Note: the PDK is modified. The flow below ran on ASAP7 with modified .lib files, in which the cells' delays, pin capacitances and power were randomly rescaled. The results are therefore not those of the original ASAP7. The other PDK files (.lef, .gds, wire RC) are unchanged.

File: src/rtl/reg_file_8x32.sv
// 8-entry register file with R0 hardwired to zero, two combinational read ports,
// one write port and a wrapping commit counter. Define REG_FILE_BYPASS_EN for write-to-read forwarding.
module reg_file_8x32 #(
  parameter int DATA_W = 32
) (
  input  logic              clk,
  input  logic              reset_n,
  input  logic              RegWrite,
  input  logic [2:0]        write_reg,
  input  logic [DATA_W-1:0] write_data,
  input  logic [2:0]        read_reg_1,
  input  logic [2:0]        read_reg_2,
  output logic [DATA_W-1:0] read_data_1,
  output logic [DATA_W-1:0] read_data_2,
  output logic [7:0]        write_count
);

  logic [DATA_W-1:0] regs_q [1:7];
  logic [DATA_W-1:0] rf_view [8];
  logic [7:0]        wr_en;
  logic [7:0]        count_q;
  logic [7:0]        count_d;
  logic              commit;

  // NOTE: every signal driven in always_comb gets a default first, so no path can infer a latch.
  always_comb begin
    wr_en = 8'h00;
    if (RegWrite) begin
      case (write_reg)
        3'd1:    wr_en = 8'b0000_0010;
        3'd2:    wr_en = 8'b0000_0100;
        3'd3:    wr_en = 8'b0000_1000;
        3'd4:    wr_en = 8'b0001_0000;
        3'd5:    wr_en = 8'b0010_0000;
        3'd6:    wr_en = 8'b0100_0000;
        3'd7:    wr_en = 8'b1000_0000;
        default: wr_en = 8'h00;
      endcase
    end
  end

  assign commit  = |wr_en[7:1];
  assign count_d = commit ? count_q + 8'd1 : count_q;

  // NOTE: this storage is reset explicitly, because reset must clear R1..R7 without a clock; plain RAM arrays normally stay unreset.
  always_ff @(posedge clk or negedge reset_n) begin
    if (!reset_n) begin
      for (int i = 1; i < 8; i++) regs_q[i] <= '0;
      count_q <= 8'd0;
    end else begin
      // NOTE: sequential state uses non-blocking assignments so every register samples pre-edge values.
      for (int i = 1; i < 8; i++) begin
        if (wr_en[i]) regs_q[i] <= write_data;
      end
      count_q <= count_d;
    end
  end

  // Index 0 of the read view is a constant zero, so R0 needs no storage.
  always_comb begin
    rf_view[0] = '0;
    for (int i = 1; i < 8; i++) rf_view[i] = regs_q[i];
  end

  always_comb begin
    read_data_1 = '0;
    read_data_2 = '0;
    if (reset_n) begin
      read_data_1 = rf_view[read_reg_1];
      read_data_2 = rf_view[read_reg_2];
`ifdef REG_FILE_BYPASS_EN
      if (RegWrite && (write_reg != 3'd0) && (read_reg_1 == write_reg)) read_data_1 = write_data;
      if (RegWrite && (write_reg != 3'd0) && (read_reg_2 == write_reg)) read_data_2 = write_data;
`endif
    end
  end

  assign write_count = count_q;

endmodule

File: config.mk
export PLATFORM = asap7
export DESIGN_NAME = reg_file_8x32
export DESIGN_NICKNAME = d
export VERILOG_FILES = /design/src/rtl/reg_file_8x32.sv
export SDC_FILE = /design/constraint.sdc
export NUM_CORES = 1
export LEC_CHECK = 0
export BUFFER_PORTS_ARGS = -buffer_cell BUFx2_ASAP7_75t_R
export CAP_MARGIN = 5
export CORE_MARGIN = 1
export CORE_UTILIZATION = 60
export CORNER = TC
export CTS_BUF_LIST = BUFx2_ASAP7_75t_R BUFx4_ASAP7_75t_R BUFx8_ASAP7_75t_R
export CTS_CLUSTER_DIAMETER = 5
export CTS_CLUSTER_SIZE = 24
export DETAILED_ROUTE_END_ITERATION = 8
export GPL_TIMING_DRIVEN = 0
export HOLD_SLACK_MARGIN = 8.0
export PLACE_DENSITY = 0.9
export SYNTH_ARGS = -nofsm -noshare
export SYNTH_HDL_FRONTEND = slang
export SYNTH_SLANG_ARGS = --single-unit
export TC_NLDM_LIB_FILES = /design/modified/asap7sc7p5t_AO_RVT_TT_nldm_211120.lib /design/modified/asap7sc7p5t_INVBUF_RVT_TT_nldm_220122.lib /design/modified/asap7sc7p5t_OA_RVT_TT_nldm_211120.lib /design/modified/asap7sc7p5t_SIMPLE_RVT_TT_nldm_211120.lib /design/modified/asap7sc7p5t_SEQ_RVT_TT_nldm_220123.lib
File: constraint.sdc
# times in ps, capacitances in fF
create_clock -name clk -period 210 [get_ports clk]
set_input_delay 0 -clock clk [delete_from_list [all_inputs] [get_ports clk]]
set_output_delay 0 -clock clk [all_outputs]
set_load 2 [all_outputs]
File: asap7_excerpts/config.mk
# Excerpt of asap7/config.mk
# The design's config.mk overrides what is set with ?=.
export DONT_USE_CELLS          = *x1p*_ASAP7* *xp*_ASAP7*
export DONT_USE_CELLS          += SDF* ICG*
export IO_PLACER_H             ?= M4
export IO_PLACER_V             ?= M5
export PLACE_DENSITY ?= 0.60
export MIN_ROUTING_LAYER       ?= M2
export MIN_CLK_ROUTING_LAYER   ?= M4
export MAX_ROUTING_LAYER       ?= M7
File: asap7_excerpts/tech.lef
# Excerpt of asap7/lef/asap7_tech_1x_201209.lef
LAYER M1
  TYPE ROUTING ;
  DIRECTION VERTICAL ;
  PITCH 0.036 ;
  WIDTH 0.018 ;
END M1
LAYER M2
  TYPE ROUTING ;
  DIRECTION HORIZONTAL ;
  WIDTH 0.018 ;
  PITCH 0.045 0.036 ;
END M2
LAYER M3
  TYPE ROUTING ;
  DIRECTION VERTICAL ;
  PITCH 0.036 ;
  WIDTH 0.018 ;
END M3
LAYER M4
  TYPE ROUTING ;
  DIRECTION HORIZONTAL ;
  PITCH 0.048 ;
  WIDTH 0.024 ;
END M4
LAYER M5
  TYPE ROUTING ;
  DIRECTION VERTICAL ;
  PITCH 0.048 ;
  WIDTH 0.024 ;
END M5
LAYER M6
  TYPE ROUTING ;
  DIRECTION HORIZONTAL ;
  PITCH 0.064 ;
  WIDTH 0.032 ;
END M6
LAYER M7
  TYPE ROUTING ;
  DIRECTION VERTICAL ;
  PITCH 0.064 ;
  WIDTH 0.032 ;
  TYPE ROUTING ;
  DIRECTION VERTICAL ;
END M7
# Excerpt of asap7/lef/asap7sc7p5t_28_R_1x_220121a.lef
SITE asap7sc7p5t
  CLASS CORE ;
  SIZE 0.054 BY 0.270 ;
END asap7sc7p5t
File: asap7_excerpts/setRC.tcl
# Excerpt of asap7/setRC.tcl
# kohm/um and fF/um, for estimates until the routed wires are extracted.
set_layer_rc -layer M2 -resistance 4.62311E-02 -capacitance 1.84542E-01
set_layer_rc -layer M3 -resistance 3.63251E-02 -capacitance 1.53955E-01
set_layer_rc -layer M4 -resistance 2.03083E-02 -capacitance 1.89434E-01
set_layer_rc -layer M5 -resistance 1.93005E-02 -capacitance 1.71593E-01
set_layer_rc -layer M6 -resistance 1.18619E-02 -capacitance 1.76146E-01
set_layer_rc -layer M7 -resistance 1.25311E-02 -capacitance 1.47030E-01
set_wire_rc -signal -resistance 3.23151E-02 -capacitance 1.73323E-01
set_wire_rc -clock -resistance 5.13971E-02 -capacitance 1.44549E-01
File: asap7_excerpts/modified/cells.lib
/* modified .lib (not the original values) */
/* An excerpt, not the whole library; the values are the modified ones that the flow read. It holds,
   for a selection of cell families, the type with the most total area after synthesis of the first
   run. It also covers part of the worst setup path after layout of the first run. Delay tables are
   given for some arcs of that path, cut to the rows and columns near its slews and loads. Of an
   arc's conditions, only those that set its delay on the path are kept. Further tables are
   examples, with their first few index points only. Units and nominal conditions, the same in each
   file, are given once. Other cells, attributes and tables are omitted. */
/* /design/modified/asap7sc7p5t_AO_RVT_TT_nldm_211120.lib (modified) */
library (asap7sc7p5t_AO_RVT_TT_nldm_211120) {
  delay_model : table_lookup;
  capacitive_load_unit (1,ff);
  leakage_power_unit : "1pW";
  time_unit : "1ps";
  voltage_unit : "1V";
  nom_voltage : 0.7;
  lu_table_template (delay_template_7x7_x1) {
    variable_1 : input_net_transition;
    variable_2 : total_output_net_capacitance;
  }
  power_lut_template (power_template_7x7_x1) {
    variable_1 : input_transition_time;
    variable_2 : total_output_net_capacitance;
  }
  cell (AO21x1_ASAP7_75t_R) {
    area : 0.08748;
    leakage_power () {
      value : 66.7332;
    }
    pin (Y) {
      direction : output;
      function : "(A1 * A2) + (B)";
      timing () {
        related_pin : "A1";
        timing_sense : positive_unate;
        timing_type : combinational;
        cell_rise (delay_template_7x7_x1) {
          index_1 ("10, 20, 40");
          index_2 ("0.72, 1.44");
          values ( \
            "23.1512, 27.41", \
            "25.8009, 30.0642", \
            "29.9379, 34.2741" \
          );
        }
      }
      internal_power () {
        related_pin : "B";
        when : "(!A1 * !A2)";
        rise_power (power_template_7x7_x1) {
          index_1 ("5, 10");
          index_2 ("0.72, 1.44, 2.88");
          values ( \
            "0.131394, 0.136664, 0.140979", \
            "0.125986, 0.130958, 0.135431" \
          );
        }
      }
    }
    pin (A1) {
      direction : input;
      capacitance : 0.583826;
    }
    pin (A2) {
      direction : input;
      capacitance : 0.598521;
    }
    pin (B) {
      direction : input;
      capacitance : 0.599274;
    }
  }
  cell (AO221x1_ASAP7_75t_R) {
    area : 0.1458;
    pin (Y) {
      direction : output;
      function : "(A1 * A2) + (B1 * B2) + (C)";
      timing () {
        related_pin : "B1";
        timing_sense : positive_unate;
        timing_type : combinational;
        when : "(A1 * !A2 * B2 * !C)";
        cell_rise (delay_template_7x7_x1) {
          index_1 ("10, 20, 40");
          index_2 ("0.72, 1.44, 2.88");
          values ( \
            "31.5778, 36.409, 44.7416", \
            "35.6893, 40.5019, 48.8357", \
            "42.9437, 47.8498, 56.2258" \
          );
        }
      }
    }
    pin (A1) {
      direction : input;
      capacitance : 0.495506;
    }
    pin (A2) {
      direction : input;
      capacitance : 0.459486;
    }
    pin (B1) {
      direction : input;
      capacitance : 0.543728;
    }
    pin (B2) {
      direction : input;
      capacitance : 0.509202;
    }
    pin (C) {
      direction : input;
      capacitance : 0.505741;
    }
  }
}
/* /design/modified/asap7sc7p5t_INVBUF_RVT_TT_nldm_220122.lib (modified) */
library (asap7sc7p5t_INVBUF_RVT_TT_nldm_211120) {
  lu_table_template (delay_template_7x7_x1) {
    variable_1 : input_net_transition;
    variable_2 : total_output_net_capacitance;
  }
  cell (BUFx12f_ASAP7_75t_R) {
    area : 0.26244;
    leakage_power () {
      value : 630.28;
    }
    pin (Y) {
      direction : output;
      function : "A";
    }
    pin (A) {
      direction : input;
      capacitance : 1.61659;
    }
  }
  cell (BUFx3_ASAP7_75t_R) {
    area : 0.08748;
    pin (Y) {
      direction : output;
      function : "A";
      timing () {
        related_pin : "A";
        timing_sense : positive_unate;
        timing_type : combinational;
        cell_rise (delay_template_7x7_x1) {
          index_1 ("20, 40");
          index_2 ("1.44, 2.88");
          values ( \
            "20.6033, 22.9983", \
            "25.8834, 28.3497" \
          );
        }
      }
    }
    pin (A) {
      direction : input;
      capacitance : 0.434417;
    }
  }
  cell (INVx1_ASAP7_75t_R) {
    area : 0.04374;
    leakage_power () {
      value : 28.1373;
    }
    pin (Y) {
      direction : output;
      function : "!A";
    }
    pin (A) {
      direction : input;
      capacitance : 0.557935;
    }
  }
  cell (INVx2_ASAP7_75t_R) {
    area : 0.05832;
    pin (Y) {
      direction : output;
      function : "!A";
      timing () {
        related_pin : "A";
        timing_sense : negative_unate;
        timing_type : combinational;
        cell_rise (delay_template_7x7_x1) {
          index_1 ("20, 40, 80");
          index_2 ("1.44, 2.88");
          values ( \
            "17.1596, 22.9698", \
            "23.0468, 31.1294", \
            "31.0386, 42.226" \
          );
        }
      }
    }
    pin (A) {
      direction : input;
      capacitance : 1.07353;
    }
  }
}
/* /design/modified/asap7sc7p5t_OA_RVT_TT_nldm_211120.lib (modified) */
library (asap7sc7p5t_OA_RVT_TT_nldm_211120) {
  lu_table_template (delay_template_7x7_x1) {
    variable_1 : input_net_transition;
    variable_2 : total_output_net_capacitance;
  }
  cell (OA211x2_ASAP7_75t_R) {
    area : 0.11664;
    leakage_power () {
      value : 148.939;
    }
    pin (Y) {
      direction : output;
      function : "(A1 * B * C) + (A2 * B * C)";
      timing () {
        related_pin : "A1";
        timing_sense : positive_unate;
        timing_type : combinational;
        cell_rise (delay_template_7x7_x1) {
          index_1 ("5, 10, 20");
          index_2 ("1.44, 2.88");
          values ( \
            "41.1577, 47.7078", \
            "43.3622, 49.9204", \
            "48.2044, 54.7389" \
          );
        }
      }
    }
    pin (A1) {
      direction : input;
      capacitance : 0.483211;
    }
    pin (A2) {
      direction : input;
      capacitance : 0.511739;
    }
    pin (B) {
      direction : input;
      capacitance : 0.389874;
    }
    pin (C) {
      direction : input;
      capacitance : 0.400409;
    }
  }
}
/* /design/modified/asap7sc7p5t_SIMPLE_RVT_TT_nldm_211120.lib (modified) */
library (asap7sc7p5t_SIMPLE_RVT_TT_nldm_211120) {
  lu_table_template (delay_template_7x7_x1) {
    variable_1 : input_net_transition;
    variable_2 : total_output_net_capacitance;
  }
  power_lut_template (power_template_7x7_x1) {
    variable_1 : input_transition_time;
    variable_2 : total_output_net_capacitance;
  }
  cell (AND3x2_ASAP7_75t_R) {
    area : 0.10206;
    leakage_power () {
      value : 147.288;
    }
    pin (Y) {
      direction : output;
      function : "(A * B * C)";
      timing () {
        related_pin : "C";
        timing_sense : positive_unate;
        timing_type : combinational;
        cell_rise (delay_template_7x7_x1) {
          index_1 ("10, 20, 40");
          index_2 ("1.44, 2.88");
          values ( \
            "48.3303, 55.2685", \
            "51.2142, 58.1385", \
            "56.4293, 63.4324" \
          );
        }
      }
    }
    pin (A) {
      direction : input;
      capacitance : 0.537317;
    }
    pin (B) {
      direction : input;
      capacitance : 0.501233;
    }
    pin (C) {
      direction : input;
      capacitance : 0.531544;
    }
  }
  cell (NAND2x1_ASAP7_75t_R) {
    area : 0.08748;
    leakage_power () {
      value : 62.9525;
    }
    pin (Y) {
      direction : output;
      function : "(!A) + (!B)";
      timing () {
        related_pin : "A";
        timing_sense : negative_unate;
        timing_type : combinational;
        cell_rise (delay_template_7x7_x1) {
          index_1 ("5, 10");
          index_2 ("0.72, 1.44");
          values ( \
            "10.5846, 13.6081", \
            "12.3343, 15.4571" \
          );
        }
      }
    }
    pin (A) {
      direction : input;
      capacitance : 0.792146;
    }
    pin (B) {
      direction : input;
      capacitance : 0.792265;
    }
  }
  cell (NOR2x1_ASAP7_75t_R) {
    area : 0.08748;
    leakage_power () {
      value : 60.7265;
    }
    pin (Y) {
      direction : output;
      function : "(!A * !B)";
      timing () {
        related_pin : "A";
        timing_sense : negative_unate;
        timing_type : combinational;
        cell_rise (delay_template_7x7_x1) {
          index_1 ("5, 10");
          index_2 ("0.72, 1.44, 2.88");
          values ( \
            "9.68598, 12.614, 18.3823", \
            "11.2552, 14.2064, 20.0046" \
          );
        }
      }
      internal_power () {
        related_pin : "B";
        rise_power (power_template_7x7_x1) {
          index_1 ("5, 10");
          index_2 ("0.72, 1.44");
          values ( \
            "0.241766, 0.246504", \
            "0.234101, 0.241392" \
          );
        }
      }
    }
    pin (A) {
      direction : input;
      capacitance : 0.741006;
    }
    pin (B) {
      direction : input;
      capacitance : 0.752713;
    }
  }
  cell (OR3x1_ASAP7_75t_R) {
    area : 0.08748;
    leakage_power () {
      value : 51.369;
    }
    pin (Y) {
      direction : output;
      function : "(A) + (B) + (C)";
      timing () {
        related_pin : "A";
        timing_sense : positive_unate;
        timing_type : combinational;
        cell_rise (delay_template_7x7_x1) {
          index_1 ("5, 10");
          index_2 ("0.72, 1.44, 2.88");
          values ( \
            "11.8412, 14.5648, 19.7408", \
            "13.3326, 16.0511, 21.2352" \
          );
        }
      }
    }
    pin (A) {
      direction : input;
      capacitance : 0.419971;
    }
    pin (B) {
      direction : input;
      capacitance : 0.392674;
    }
    pin (C) {
      direction : input;
      capacitance : 0.392877;
    }
  }
  cell (TIEHIx1_ASAP7_75t_R) {
    area : 0.04374;
    leakage_power () {
      value : 0.78915;
    }
    pin (H) {
      direction : output;
      function : "1";
    }
  }
  cell (XNOR2x2_ASAP7_75t_R) {
    area : 0.16038;
    leakage_power () {
      value : 156.114;
    }
    pin (Y) {
      direction : output;
      function : "(A * B) + (!A * !B)";
      timing () {
        related_pin : "A";
        timing_sense : positive_unate;
        timing_type : combinational;
        when : "B";
        cell_rise (delay_template_7x7_x1) {
          index_1 ("5, 10, 20");
          index_2 ("1.44, 2.88");
          values ( \
            "34.8568, 40.7394", \
            "36.6946, 42.5765", \
            "40.2731, 46.1354" \
          );
        }
      }
    }
    pin (A) {
      direction : input;
      capacitance : 0.671132;
    }
    pin (B) {
      direction : input;
      capacitance : 0.64884;
    }
  }
}
/* /design/modified/asap7sc7p5t_SEQ_RVT_TT_nldm_220123.lib (modified) */
library (asap7sc7p5t_SEQ_RVT_TT_nldm_220123) {
  lu_table_template (delay_template_7x7) {
    variable_1 : input_net_transition;
    variable_2 : total_output_net_capacitance;
  }
  power_lut_template (passive_power_template_7x1) {
    variable_1 : input_transition_time;
  }
  cell (DFFASRHQNx1_ASAP7_75t_R) {
    area : 0.37908;
    leakage_power () {
      value : 190.446;
    }
    pin (QN) {
      direction : output;
      function : "IQN";
      timing () {
        related_pin : "CLK";
        timing_sense : non_unate;
        timing_type : rising_edge;
        cell_fall (delay_template_7x7) {
          index_1 ("10, 20");
          index_2 ("1.44, 2.88");
          values ( \
            "53.8721, 62.0509", \
            "56.8952, 65.0756" \
          );
        }
      }
    }
    pin (CLK) {
      direction : input;
      capacitance : 0.449012;
      internal_power () {
        when : "(!D * !RESETN * !SETN * !QN)";
        rise_power (passive_power_template_7x1) {
          index_1 ("5, 10, 20");
          values ( \
            "0.509997, 0.504446, 0.495125" \
          );
        }
      }
    }
    pin (D) {
      direction : input;
      capacitance : 0.544829;
    }
    pin (RESETN) {
      direction : input;
      capacitance : 0.717596;
    }
    pin (SETN) {
      direction : input;
      capacitance : 1.04707;
    }
    ff (IQN,IQNN) {
      clear : "!SETN";
      clocked_on : "CLK";
      next_state : "!D";
      preset : "!RESETN";
    }
  }
}
The following results are with the modified .lib, not the original.
# Word-level counts from Yosys, hierarchy flattened
# Index checks and enable logic that the tools add are counted.
# W data, S select, Z words.
[word_totals] regBits=232 latchBits=0 mem_bits_rw=0 romBits=0 input_bits=44 out_inout_bits=72 elab_cells=31 memories=0
[classes] add_sub_neg=1 multipliers=0 div=0 magnitude_cmp=2 n_eq_ne=7 shift=0 mux=10 bitwise=2 n_reduce_logical=1
[op_table] op="$bmux W32 S3" count=2
[op_table] op="$mux W32" count=6
[op_table] op="$pmux W8 S7" count=1
[op_table] op="$eq A3 B3 Y1 const B" count=4
[op_table] op="$add A8 B1 Y8 const B" count=1
[op_table] op="$ge A4 B4 Y1 const B" count=2
[op_table] op="$mux W8" count=1
[op_table] op="$not A3 Y4" count=2
[op_table] op="$reduce_or A7 Y1" count=1
[op_table] op="$eq A3 B2 Y1 const B" count=2
[op_table] op="$eq A3 B1 Y1 const B" count=1

# Depth between registers and ports, before layout
# Gate-level depths: netlist of the first run.
[depth] word_depth=5 depth_mapped=6 mapped_depth_nobuf=4

# Worst setup path before layout of the first run
# No wires, ideal clock.
[synth_path] path_kind="flip-flop to flip-flop" start="register count_q[0] (netlist: write_count[0])" end="register count_q[1] (netlist: write_count[1])" setup_ps=7.5 t_arrival_ps=195.6 t_required_ps=202.5 path_slack_ps=7.0 path_stages_with_launch=4 path_buffers=0 synth_period_minus_slack_ps=203.0 cell_sequence="DFFASRHQNx1 > INVx2 > AND3x1 > XNOR2x2"
[synth_via] elab_chain_len=1
[synth_lines] element="from (decl)" line_no="21" source="logic [7:0] count_q;"
[synth_lines] element="from (signal assigned)" line_no="55" source="count_q <= count_d;"
[synth_lines] element="$add A8 B1 Y8" line_no="43" source="assign count_d = commit ? count_q + 8'd1 : count_q;"
# Every way passes these cells.
# A chain may end at the register's enable or synchronous reset.

# Final worst setup path of the first run
[layout_path] start="register regs_q[133] (netlist bit)" end="output port read_data_2[5]"
[layout_via] elab_chain_len=4
[layout_lines] element="from (decl)" line_no="18" source="logic [DATA_W-1:0] regs_q [1:7];"
[layout_lines] element="from (signal, indexed assignment)" line_no="53" source="if (wr_en[i]) regs_q[i] <= write_data;"
[layout_lines] element="$bmux W32 S3" line_no="70" source="read_data_2 = rf_view[read_reg_2];"
[layout_lines] element="$mux W32 (not written as such) (2 in series)" line_no="70"
[layout_lines] element="$mux W32" line_no="68" source="if (reset_n) begin"
[layout_lines] element="to (decl)" line_no="14" source="output logic [DATA_W-1:0] read_data_2,"
# Every way passes these cells. The select of a mux whose other input is x is not followed.

# Cells and area after synthesis of the first run, for the excerpt's cell types
[synth_cells_by_type] lib_cell="DFFASRHQNx1" count=232 area_um2=87.947
[synth_cells_by_type] lib_cell="NOR2x1" count=290 area_um2=25.369
[synth_cells_by_type] lib_cell="AO21x1" count=189 area_um2=16.534
[synth_cells_by_type] lib_cell="OA211x2" count=128 area_um2=14.930
[synth_cells_by_type] lib_cell="NAND2x1" count=128 area_um2=11.197
[synth_cells_by_type] lib_cell="BUFx12f" count=36 area_um2=9.448
[synth_cells_by_type] lib_cell="AO221x1" count=64 area_um2=9.331
[synth_cells_by_type] lib_cell="AND3x2" count=64 area_um2=6.532
[synth_cells_by_type] lib_cell="INVx1" count=137 area_um2=5.992
[synth_cells_by_type] lib_cell="OR3x1" count=67 area_um2=5.861
[synth_cells_by_type] lib_cell="BUFx3" count=26 area_um2=2.274
[synth_cells_by_type] lib_cell="XNOR2x2" count=5 area_um2=0.802
[synth_cells_by_type] lib_cell="INVx2" count=4 area_um2=0.233
[synth_cells_by_type] lib_cell="TIEHIx1" count=1 area_um2=0.044
[synth_cells_by_type] lib_cell="types not in the excerpt (13)" count=230 area_um2=23.445
[synth_cells_by_type] lib_cell="all cells" count=1601 area_um2=219.939

# Worst setup path after layout of the first run, arc by arc
# Loads are pin plus wire capacitance. Wire resistance can move a delay away from a plain table lookup.
[layout_path_start] path_kind="flip-flop to output port" launch_clk_at_ps=92.4
[layout_path_arcs] lib_cell="DFFASRHQNx1" pins="CLK -> QN" edges="rise -> fall" wire_delay_in_ps=0.0 input_transition_ps=17.0 load_cap_fF=1.92 cell_delay_ps=58.7 t_out_ps=151.0
[layout_path_arcs] lib_cell="INVx2" pins="A -> Y" edges="fall -> rise" wire_delay_in_ps=0.1 input_transition_ps=28.7 load_cap_fF=1.72 cell_delay_ps=21.0 t_out_ps=172.1
[layout_path_arcs] lib_cell="AO21x1" pins="A1 -> Y" edges="rise -> rise" wire_delay_in_ps=0.1 input_transition_ps=23.4 load_cap_fF=1.19 cell_delay_ps=29.2 t_out_ps=201.5
[layout_path_arcs] lib_cell="AO221x1" pins="B1 -> Y" edges="rise -> rise" wire_delay_in_ps=0.2 input_transition_ps=19.5 load_cap_fF=1.14 cell_delay_ps=38.2 t_out_ps=239.9
[layout_path_arcs] lib_cell="AND3x2" pins="C -> Y" edges="rise -> rise" wire_delay_in_ps=0.2 input_transition_ps=22.1 load_cap_fF=1.25 cell_delay_ps=50.8 t_out_ps=290.8
[layout_path_arcs] lib_cell="BUFx3" pins="A -> Y" edges="rise -> rise" wire_delay_in_ps=0.2 input_transition_ps=23.0 load_cap_fF=2.24 cell_delay_ps=22.6 t_out_ps=313.7
[layout_path_end] t_arrival_ps=314.0 t_required_ps=210.0 path_slack_ps=-104.0

The following results are with the modified .lib, not the original.
==> results of run 1 <==
power breakdown:
| part | switching, uW | internal, uW |
|---|---|---|
| registers | 261 | 2860 |
| logic | 682 | 1180 |
| clock network | 545 | 763 |
| total | 1490 | 4800 |
layer usage:
metal / vias to the layer above / track usage (%) / share of wire, %
M7: - / 0.08759 / 0.049
M6: 2 / 0.01394 / 0.098
M5: 8 / 4.291 / 4.1
M4: 256 / 4.604 / 18
M3: 2083 / 33.98 / 50
M2: 9557 / 34.88 / 27
M1: 6271 / - / -
tightest hold or removal path, cell delays in order:
cell    delay (ps)
BUFx6f          11
BUFx8           20
BUFx2           18
BUFx8           21
BUFx2           20
BUFx8           41
registers in the layout, indices dropped and copies added, names as in the netlist:
signal       flops
regs_q         224
write_count      8
final timing paths:
path                                start             end  slack (ps)  cells past startpoint
max                           regs_q[133]  read_data_2[5]        -104                      5
min                               reset_n      regs_q[69]          11                      6
max reg2reg                write_count[1]  write_count[5]           4                      4
min reg2reg                   regs_q[100]     regs_q[100]          75                      2
max in group asynchronous         reset_n     regs_q[215]         116                      7
min in group clk            write_data[0]       regs_q[0]          17                      6
per-stage QoR:
step / setup TNS (ps) / setup slack (ps) / utilization [%] / area (sq um) / power (uW)
CTS: -5911 / -103.1 / 74.00 / 267.4 / 6186
finish: -5991 / -104.0 / 74.62 / 269.6 / 6293
global route: -6638 / -113.1 / 74.62 / 269.6 / 6406
global placement: -76392 / -485.8 / 66.34 / 239.7 / 4710
detailed placement: -5708 / -96.44 / 66.53 / 240.4 / 4734
floorplan: 0 / 6.961 / - / 230.0 / 4482
kinds of logic after synthesis:
family                    count (synthesis)  synth area share, %
buffers and inverters                   316                13.32
other                                     1              0.01989
AOI/OAI and AO/OA                       483                23.30
xor gates and xnor gates                  5               0.3646
DFF                                     232                39.99
and+or+nand+nor                         564                23.00
Yosys cell counts, types with 36 or more instances:
cell type and instances:
BUFx12f 36, AO21x1 189, BUFx2 63, OA211x2 128
AND3x2 64, NAND2x1 128, AO221x1 64, DFFASRHQNx1 232
INVx1 137, AO21x2 99, OR3x1 67, NOR2x1 290
timing repair:
item / CTS / global route
setup buffers: 14 / 13
pin swaps: 135 / 37
gates cloned: 1 / 0
hold buffers: 177 / 0
endpoints found under the hold margin: 359 / 0
setup endpoints to repair: 65 / 70
final cells by class:
cell class,instances,area (sq um),area share [%]
well taps,140,4.082,1.514
inverters,143,7.713,2.861
clock inverters,22,2.639,0.9788
repair buffers,283,24.90,9.236
plain buffers,173,22.91,8.496
tie cells,232,10.15,3.764
multi-input cells,1052,102.8,38.11
flip-flops and latches,232,87.95,32.62
clock buffers,41,6.517,2.417
==> metrics.cfg, run 1 <==
[outcome]
outcome = finished, violations left
violations = negative setup slack

[floorplanning]
start_util_pct = 60.88
die_h_um = 21.15
row_count = 70
fp.dieW_um = 21.15
core-area_sq_um = 361.3
die_area_sq_um = 447.1
ios = 116

[worst_setup_path]
slowest_stage = DFFASRHQNx1
startpoint_type = register
cp_top_family = compound AO/OA/AOI/OAI gates
critPathArrivalTime_ps = 314
crit_chain = INVx2, AO21x1, AO221x1, AND3x2, BUFx3
cpPeakStageDelay_ps = 59
path_buf_inv = 2
path_max_fanout = 2
required_ps = 210
critPathKind = register to output pin
endpoint_kind = output pin

[min_path]
min_path_type = primary input to asynchronous set/reset pin

[logic_synthesis]
ys_ff_latch = 232
synth-async-reset-ratio_pct = 100.0
synthFlopType = DFFASRHQNx1
avgSynthCellArea_sq_um = 0.1374
synth_cell_types = 27
yosys-top-cells-area = DFFASRHQNx1 (40%), NOR2x1 (12%), AO21x1 (7.5%), OA211x2 (6.8%), NAND2x1 (5.1%)
synth.top_cell.area_share_pct = 39.99
syn_area_sq_um = 219.9
ys_seq_area_share_pct = 39.99
ys_warn_count = 1
synthCells = 1601
synth_top_area_cell = DFFASRHQNx1

[placed_design]
gp_congestion = 0.6436
placed_cells = 2050
hpwl_mm = 4.009
portBuffers = 76

[cts]
clkTransAtPathRegs_ps = 17
cts-root-buf = BUFx4
htreeDepth = 2
cts_tree = built
clk_path_buf_depth = 3
cts_buffers = 36
clkLatencyLatePin_ps = 91
clock-sinks = 232

[job]
max_cap_violations = 0

[timing]
hold_viol_final = 0
worst_slack_ps = -104.0
fin_crit_ps = 314.0
setup_viol = 64
max_freq_ghz = 3.185
min_period_over_period_pct = 149.5
max_slew_margin_pct = 47.62
skew_ps = 2.154
drv_slew = 0
rsz0062_at_grt = true
worst_pin_slew_ps = 167.6
hold_slack_ps = 10.68

[grt]
grt_pass1_wl_mm = 9.002
grt_usage_pct = 15.94
grt_max_degree = 87
grt-ovfl-total = 0
grt_pass1_vias = 16540

[layout]
finalNonFillerCells = 2318
layout_common_cells = NOR2x1 (290), BUFx2 (245), DFFASRHQNx1 (232), TIEHIx1 (232), AO21x1 (189)
drive_gt1_share_pct = 42.06
area.growth.synth_to_final_pct = 22.59
fillers = 1636
final_common_cell = NOR2x1
nNetsFinal = 2197
antenna_cells = 0

[routing]
vias = 18180
drt-initial-drc-count = 604
avgRoutedWirePerCell_um = 2.634
via_per_inst = 7.842
routed-wl-m4_mm = 1.115
wirelength_m2_mm = 1.661
drc = 0
first_pass_iters = 5
wl_m3_mm = 3.067
wirelength_mm = 6.105
antenna_left = 0

[power_and_ir_drop]
powerDensity_mw_per_mm2 = 23340
p_leak_uw = 0.1443
ir_drop_mv = 6.558

Note: power is estimated with default switching activity, not from simulation.
==> inputs of run 2 (changes only) <==
--- a/config.mk
+++ b/config.mk
@@ -14,7 +14,6 @@
 export CTS_CLUSTER_DIAMETER = 5
 export CTS_CLUSTER_SIZE = 24
 export DETAILED_ROUTE_END_ITERATION = 8
-export GPL_TIMING_DRIVEN = 0
 export HOLD_SLACK_MARGIN = 8.0
 export PLACE_DENSITY = 0.9
 export SYNTH_ARGS = -nofsm -noshare
The following results are with the modified .lib, not the original.
==> metrics.cfg, run 2 (synthesis gave the netlist of run 1 again) <==
[placed_design]
portBuffers = 115  ; was 76
placed_cells = 2024  ; was 2,050
hpwl_mm = 3.416  ; was 4.009 mm
dp_slack_ps = -21.59  ; was -96.44 ps
gp_congestion = 0.5905  ; was 0.6436

[routing]
antenna_left = 0  ; unchanged
drc = 0  ; unchanged
first_pass_iters = 4  ; was 5
avgRoutedWirePerCell_um = 2.351  ; was 2.634 um
wirelength_mm = 5.456  ; was 6.105 mm
drt-initial-drc-count = 582  ; was 604
vias = 17690  ; was 18,180
via_per_inst = 7.620  ; was 7.842

[timing]
setup_viol = 64  ; unchanged
worst_slack_ps = -103.7  ; was -104.0 ps
max_slew_margin_pct = 67.89  ; was 47.62%
skew_ps = 1.763  ; was 2.154 ps
rsz0062_at_grt = true  ; unchanged
max_freq_ghz = 3.187  ; was 3.185 GHz
hold_viol_final = 0  ; unchanged
min_period_over_period_pct = 149.4  ; was 149.5%
fin_crit_ps = 313.7  ; was 314.0 ps
worst_pin_slew_ps = 102.8  ; was 167.6 ps
drv_slew = 0  ; unchanged
fin_tns_setup_ps = -6031  ; was -5991 ps

[grt]
grt-ovfl-total = 0  ; unchanged
grtUsagem4_pct = 3.356  ; was 4.604%
grt.busiest_layer = M2  ; unchanged
grt_pass1_wl_mm = 8.341  ; was 9.002 mm
grt_usage_pct = 14.34  ; was 15.94%
grt_use_m2_pct = 31.47  ; was 34.88%
grt_max_degree = 44  ; was 87
grt_pass1_vias = 16060  ; was 16,540
grt_util_m3_pct = 31.09  ; was 33.98%

[cts]
htreeDepth = 2  ; unchanged
cts-root-buf = BUFx4  ; unchanged
cts_buffers = 34  ; was 36
clock-sinks = 232  ; unchanged
clkLatencyLatePin_ps = 91  ; about the same
cts_tree = built  ; unchanged
clkTransAtPathRegs_ps = 17  ; about the same
clk_path_buf_depth = 3  ; unchanged

[worst_setup_path]
critPathKind = register to output pin  ; unchanged
required_ps = 210  ; about the same
slowest_stage = DFFASRHQNx1  ; unchanged
cpPeakStageDelay_ps = 59  ; about the same
crit_chain = INVx2, AO21x1, AO221x1, AND3x2, BUFx3  ; unchanged
critPathArrivalTime_ps = 314  ; about the same
startpoint_type = register  ; unchanged
endpoint_kind = output pin  ; unchanged
cp_top_family = compound AO/OA/AOI/OAI gates  ; unchanged
path_max_fanout = 2  ; unchanged
path_buf_inv = 2  ; unchanged

[power_and_ir_drop]
comb_power_share_pct = 29.9  ; was 29.6%
ir_drop_mv = 7.272  ; was 6.558 mV
p_int_uw = 4802  ; was 4804 uW
power_frac_clock_pct = 20.4  ; was 20.8%
powerDensity_mw_per_mm2 = 23520  ; was 23,340 mW/mm^2
power_switching_uw = 1486  ; was 1488 uW
p_leak_uw = 0.1392  ; was 0.1443 uW
seq_power_share_pct = 49.7  ; was 49.6%
swShare_pct = 23.63  ; was 23.65%
power_uw = 6287  ; was 6293 uW

[layout]
area.growth.synth_to_final_pct = 21.55  ; was 22.59%
final_util_pct = 74.00  ; was 74.62%
drive_gt1_share_pct = 42.27  ; was 42.06%
finalNonFillerCells = 2321  ; was 2,318
largest_reg_flops = 224  ; unchanged
antenna_cells = 0  ; unchanged
fillers = 1521  ; was 1,636
top_register = regs_q  ; unchanged
final_common_cell = NOR2x1  ; unchanged
layout_common_cells = NOR2x1 (290), BUFx2 (245), DFFASRHQNx1 (232), TIEHIx1 (232), AO21x1 (189)  ; unchanged
nNetsFinal = 2201  ; was 2,197

[floorplanning]
core-area_sq_um = 361.3  ; unchanged
ios = 116  ; unchanged
die_h_um = 21.15  ; unchanged
fp.dieW_um = 21.15  ; unchanged
die_area_sq_um = 447.1  ; unchanged
row_count = 70  ; unchanged
start_util_pct = 60.88  ; unchanged

[job]
max_cap_violations = 0  ; unchanged

[outcome]
outcome = finished, violations left  ; unchanged
violations = negative setup slack  ; unchanged

[min_path]
min_path_type = primary input to asynchronous set/reset pin  ; unchanged

[run 2: cell count changes in the layout (fill, tap and decap cells not counted), sizes merged]
cell     change
CKINVDC      -1
INV          +2
BUF          +2
[run 2: power groups by stage]
stage / Combinational (uW) / Clock [uW] / Sequential, uW
6_report: 1880 / 1280 / 3120
2_1_floorplan: 1370 / 0 / 3110
5_1_grt: 1950 / 1340 / 3140
3_5_place_dp: 1580 / 0 / 3140
3_3_place_gp: 1550 / 0 / 3130
4_1_cts: 1770 / 1280 / 3110
[run 2: path summary, 6_finish.rpt]
path	from	end	slack (ps)	depth (start not counted)
max in group asynchronous	reset_n	regs_q[160]	89	6
max reg2reg	write_count[0]	write_count[1]	9	3
max	regs_q[128]	read_data_2[0]	-104	5
min reg2reg	regs_q[123]	regs_q[123]	75	2
min	reset_n	regs_q[185]	9	4
min in group clk	write_data[25]	regs_q[121]	13	6
[run 2: layer usage]
layer | wire (um) | vias to the layer above | share of wire (%)
M7 | 0 | - | 0
M6 | 4 | 0 | 0.073
M5 | 195 | 2 | 3.6
M4 | 901 | 205 | 17
M3 | 2820 | 1757 | 52
M2 | 1534 | 9443 | 28
M1 | - | 6278 | -
[run 2: layout make-up]
| type | count | area (sq um) | area share [%] |
|---|---|---|---|
| clock buffer | 37 | 6.109 | 2.285 |
| clock inverter | 23 | 2.610 | 0.9762 |
| inverter | 143 | 7.800 | 2.918 |
| multi-input combinational | 1052 | 102.6 | 38.39 |
| sequential | 232 | 87.95 | 32.90 |
| tap | 140 | 4.082 | 1.527 |
| tie | 232 | 10.15 | 3.796 |
| timing repair buffer | 462 | 46.00 | 17.21 |
[run 2: worst register-to-register path: stages (launching register included)]
cell         delay [ps]
DFFASRHQNx1          59
INVx2                24
AND3x1               53
XNOR2x2              61
[run 2: what timing repair did]
action | in CTS | in global routing
pin swaps | 200 | 61
gates resized for setup | 153 | 20
hold buffers | 200 | 1
hold endpoints to repair | 459 | 6
setup buffers | 16 | 20
endpoints found under the setup margin | 65 | 69
[run 2: per-stage QoR]
stage / hold slack [ps] / area, sq um
after floorplan: -19.05 / 230.0
after global placement: 5.015 / 235.8
after detailed placement: 4.847 / 235.8
after CTS: 8.503 / 263.9
after global routing: 8.511 / 267.3
final: 8.702 / 267.3
==> inputs of run 3 (changes only) <==
--- a/config.mk
+++ b/config.mk
@@ -16,6 +16,7 @@
 export DETAILED_ROUTE_END_ITERATION = 8
 export HOLD_SLACK_MARGIN = 8.0
 export PLACE_DENSITY = 0.9
+export SETUP_SLACK_MARGIN = 15.0
 export SYNTH_ARGS = -nofsm -noshare
 export SYNTH_HDL_FRONTEND = slang
 export SYNTH_SLANG_ARGS = --single-unit
The following results are with the modified .lib, not the original.
==> metrics.cfg, run 3 (synthesis gave the netlist of run 1 again) <==
[layout]
layout_common_cells = NOR2x1 (289), BUFx2 (249), DFFASRHQNx1 (232), TIEHIx1 (232), AO21x1 (189)  ; was NOR2x1 (290), BUFx2 (245), DFFASRHQNx1 (232), TIEHIx1 (232), AO21x1 (189)
nNetsFinal = 2208  ; was 2,201
final_common_cell = NOR2x1  ; unchanged
largest_reg_flops = 224  ; unchanged
finalNonFillerCells = 2333  ; was 2,321
regArea_sq_um = 87.95  ; unchanged
final_util_pct = 74.36  ; was 74.00%
fillers = 1506  ; was 1,521
antenna_cells = 0  ; unchanged
drive_gt1_share_pct = 42.64  ; was 42.27%
area.growth.synth_to_final_pct = 22.15  ; was 21.55%
multi_input_area_sq_um = 102.8  ; was 102.6 sq um
top_register = regs_q  ; unchanged

[floorplanning]
fp.dieW_um = 21.15  ; unchanged
die_h_um = 21.15  ; unchanged
row_count = 70  ; unchanged
die_area_sq_um = 447.1  ; unchanged
core-area_sq_um = 361.3  ; unchanged
start_util_pct = 60.88  ; unchanged
ios = 116  ; unchanged

[cts]
htreeDepth = 2  ; unchanged
clkLatencyLatePin_ps = 93  ; was 91 ps
clk_path_buf_depth = 3  ; unchanged
cts-root-buf = BUFx4  ; unchanged
clock-sinks = 232  ; unchanged
cts_buffers = 38  ; was 34
clkTransAtPathRegs_ps = 15  ; was 17 ps
cts_tree = built  ; unchanged

[worst_setup_path]
critPathKind = register to output pin  ; unchanged
path_max_fanout = 2  ; unchanged
critPathArrivalTime_ps = 311  ; was 314 ps
crit_chain = INVx2, AO21x1, AO221x1, AND3x2, BUFx3  ; unchanged
slowest_stage = DFFASRHQNx1  ; unchanged
startpoint_type = register  ; unchanged
endpoint_kind = output pin  ; unchanged
required_ps = 210  ; about the same
path_buf_inv = 2  ; unchanged
cp_top_family = compound AO/OA/AOI/OAI gates  ; unchanged
cpPeakStageDelay_ps = 60  ; was 59 ps

[routing]
first_pass_iters = 4  ; unchanged
wl_m3_mm = 2.849  ; was 2.820 mm
wirelength_mm = 5.507  ; was 5.456 mm
vias = 17610  ; was 17,690
avgRoutedWirePerCell_um = 2.360  ; was 2.351 um
routed-wl-m4_um = 930  ; was 901 um
drt-initial-drc-count = 632  ; was 582
antenna_left = 0  ; unchanged
wirelength_m2_mm = 1.541  ; was 1.534 mm
drc = 0  ; unchanged
via_per_inst = 7.547  ; was 7.620

[power_and_ir_drop]
ir_drop_mv = 6.498  ; was 7.272 mV
powerDensity_mw_per_mm2 = 23910  ; was 23,520 mW/mm^2
p_leak_uw = 0.1382  ; was 0.1392 uW

[job]
max_cap_violations = 0  ; unchanged

[timing]
fin_tns_setup_ps = -6040  ; was -6031 ps
setup_viol = 65  ; was 64
min_period_over_period_pct = 148.3  ; was 149.4%
hold_viol_final = 0  ; unchanged
max_freq_ghz = 3.212  ; was 3.187 GHz
drv_slew = 0  ; unchanged
skew_ps = 2.669  ; was 1.763 ps
worst_pin_slew_ps = 105.8  ; was 102.8 ps
rsz0062_at_grt = true  ; unchanged
hold_slack_ps = 15.89  ; was 8.702 ps
worst_slack_ps = -101.3  ; was -103.7 ps
max_slew_margin_pct = 66.93  ; was 67.89%
fin_crit_ps = 311.3  ; was 313.7 ps

[outcome]
outcome = finished, violations left  ; unchanged
violations = negative setup slack  ; unchanged

[grt]
grt_pass1_wl_mm = 8.500  ; was 8.341 mm
grt_usage_pct = 14.56  ; was 14.34%
grt_max_degree = 39  ; was 44
grt-ovfl-total = 0  ; unchanged
grt_pass1_vias = 16220  ; was 16,060

[placed_design]
gp_congestion = 0.5867  ; was 0.5905
hpwl_mm = 3.425  ; was 3.416 mm
placed_cells = 2016  ; was 2,024
dp_slack_ps = -26.29  ; was -21.59 ps
portBuffers = 115  ; unchanged

[min_path]
min_path_type = primary input to register  ; was primary input to asynchronous set/reset pin

[run 3: area by class of cell]
cell class	count	area share, %
Clock buffer	41	2.534
Timing Repair Buffer	465	17.09
Tie cell	232	3.777
Clock inverter	28	1.161
Multi-Input combinational cell	1052	38.28
Tap cell	140	1.520
Inverter	143	2.904
Sequential cell	232	32.74
[run 3: through the flow]
| stage | area, sq um | total power (uW) |
|---|---|---|
| finish | 268.7 | 6422 |
| CTS | 266.0 | 6311 |
| global placement | 234.6 | 4689 |
| floorplan | 230.0 | 4482 |
| global route | 268.7 | 6548 |
| detailed placement | 234.6 | 4722 |
[run 3: power breakdown]
part | internal [uW] | switching (uW) | total (uW) | leakage [uW]
Clock | 802 | 571 | 1370 | 0.00849
Combinational | 1240 | 683 | 1920 | 0.103
Sequential | 2860 | 263 | 3120 | 0.0265
[run 3: metal layers]
layer	track usage (%)	vias up	share of wire, %
M1	-	6296	-
M5	3.485	2	3.4
M6	0	2	0
M7	0	-	0.018
M3	31.45	1760	52
M4	3.941	244	17
M2	32.08	9303	28
[run 3: tightest hold or removal path, delay by kind of cell]
| family | cells | cell delay (ps) |
|---|---|---|
| buffers and inverters | 5 | 90 |
| AOI/OAI and AO/OA | 1 | 31 |
[run 3: what timing repair did]
| action | 4_1_cts | 5_1_grt |
|---|---|---|
| pin swaps | 167 | 42 |
| setup buffers | 24 | 15 |
| endpoints found under the hold margin | 461 | 7 |
| gates cloned | 0 | 0 |
| hold buffers | 206 | 3 |
| resized for setup | 171 | 8 |
| setup endpoints to repair | 76 | 77 |
[run 3: final timing paths]
| kind | from | end | slack [ps] | depth (start not counted) |
|---|---|---|---|---|
| min in group asynchronous | reset_n | regs_q[179] | 34 | 4 |
| worst max register to register | write_count[0] | write_count[1] | -1 | 3 |
| worst max-delay path | regs_q[130] | read_data_1[2] | -101 | 5 |
| worst min register to register | regs_q[161] | regs_q[161] | 77 | 2 |
| max in group asynchronous | reset_n | write_count[2] | 100 | 5 |
| worst min-delay path | write_data[3] | regs_q[99] | 16 | 6 |
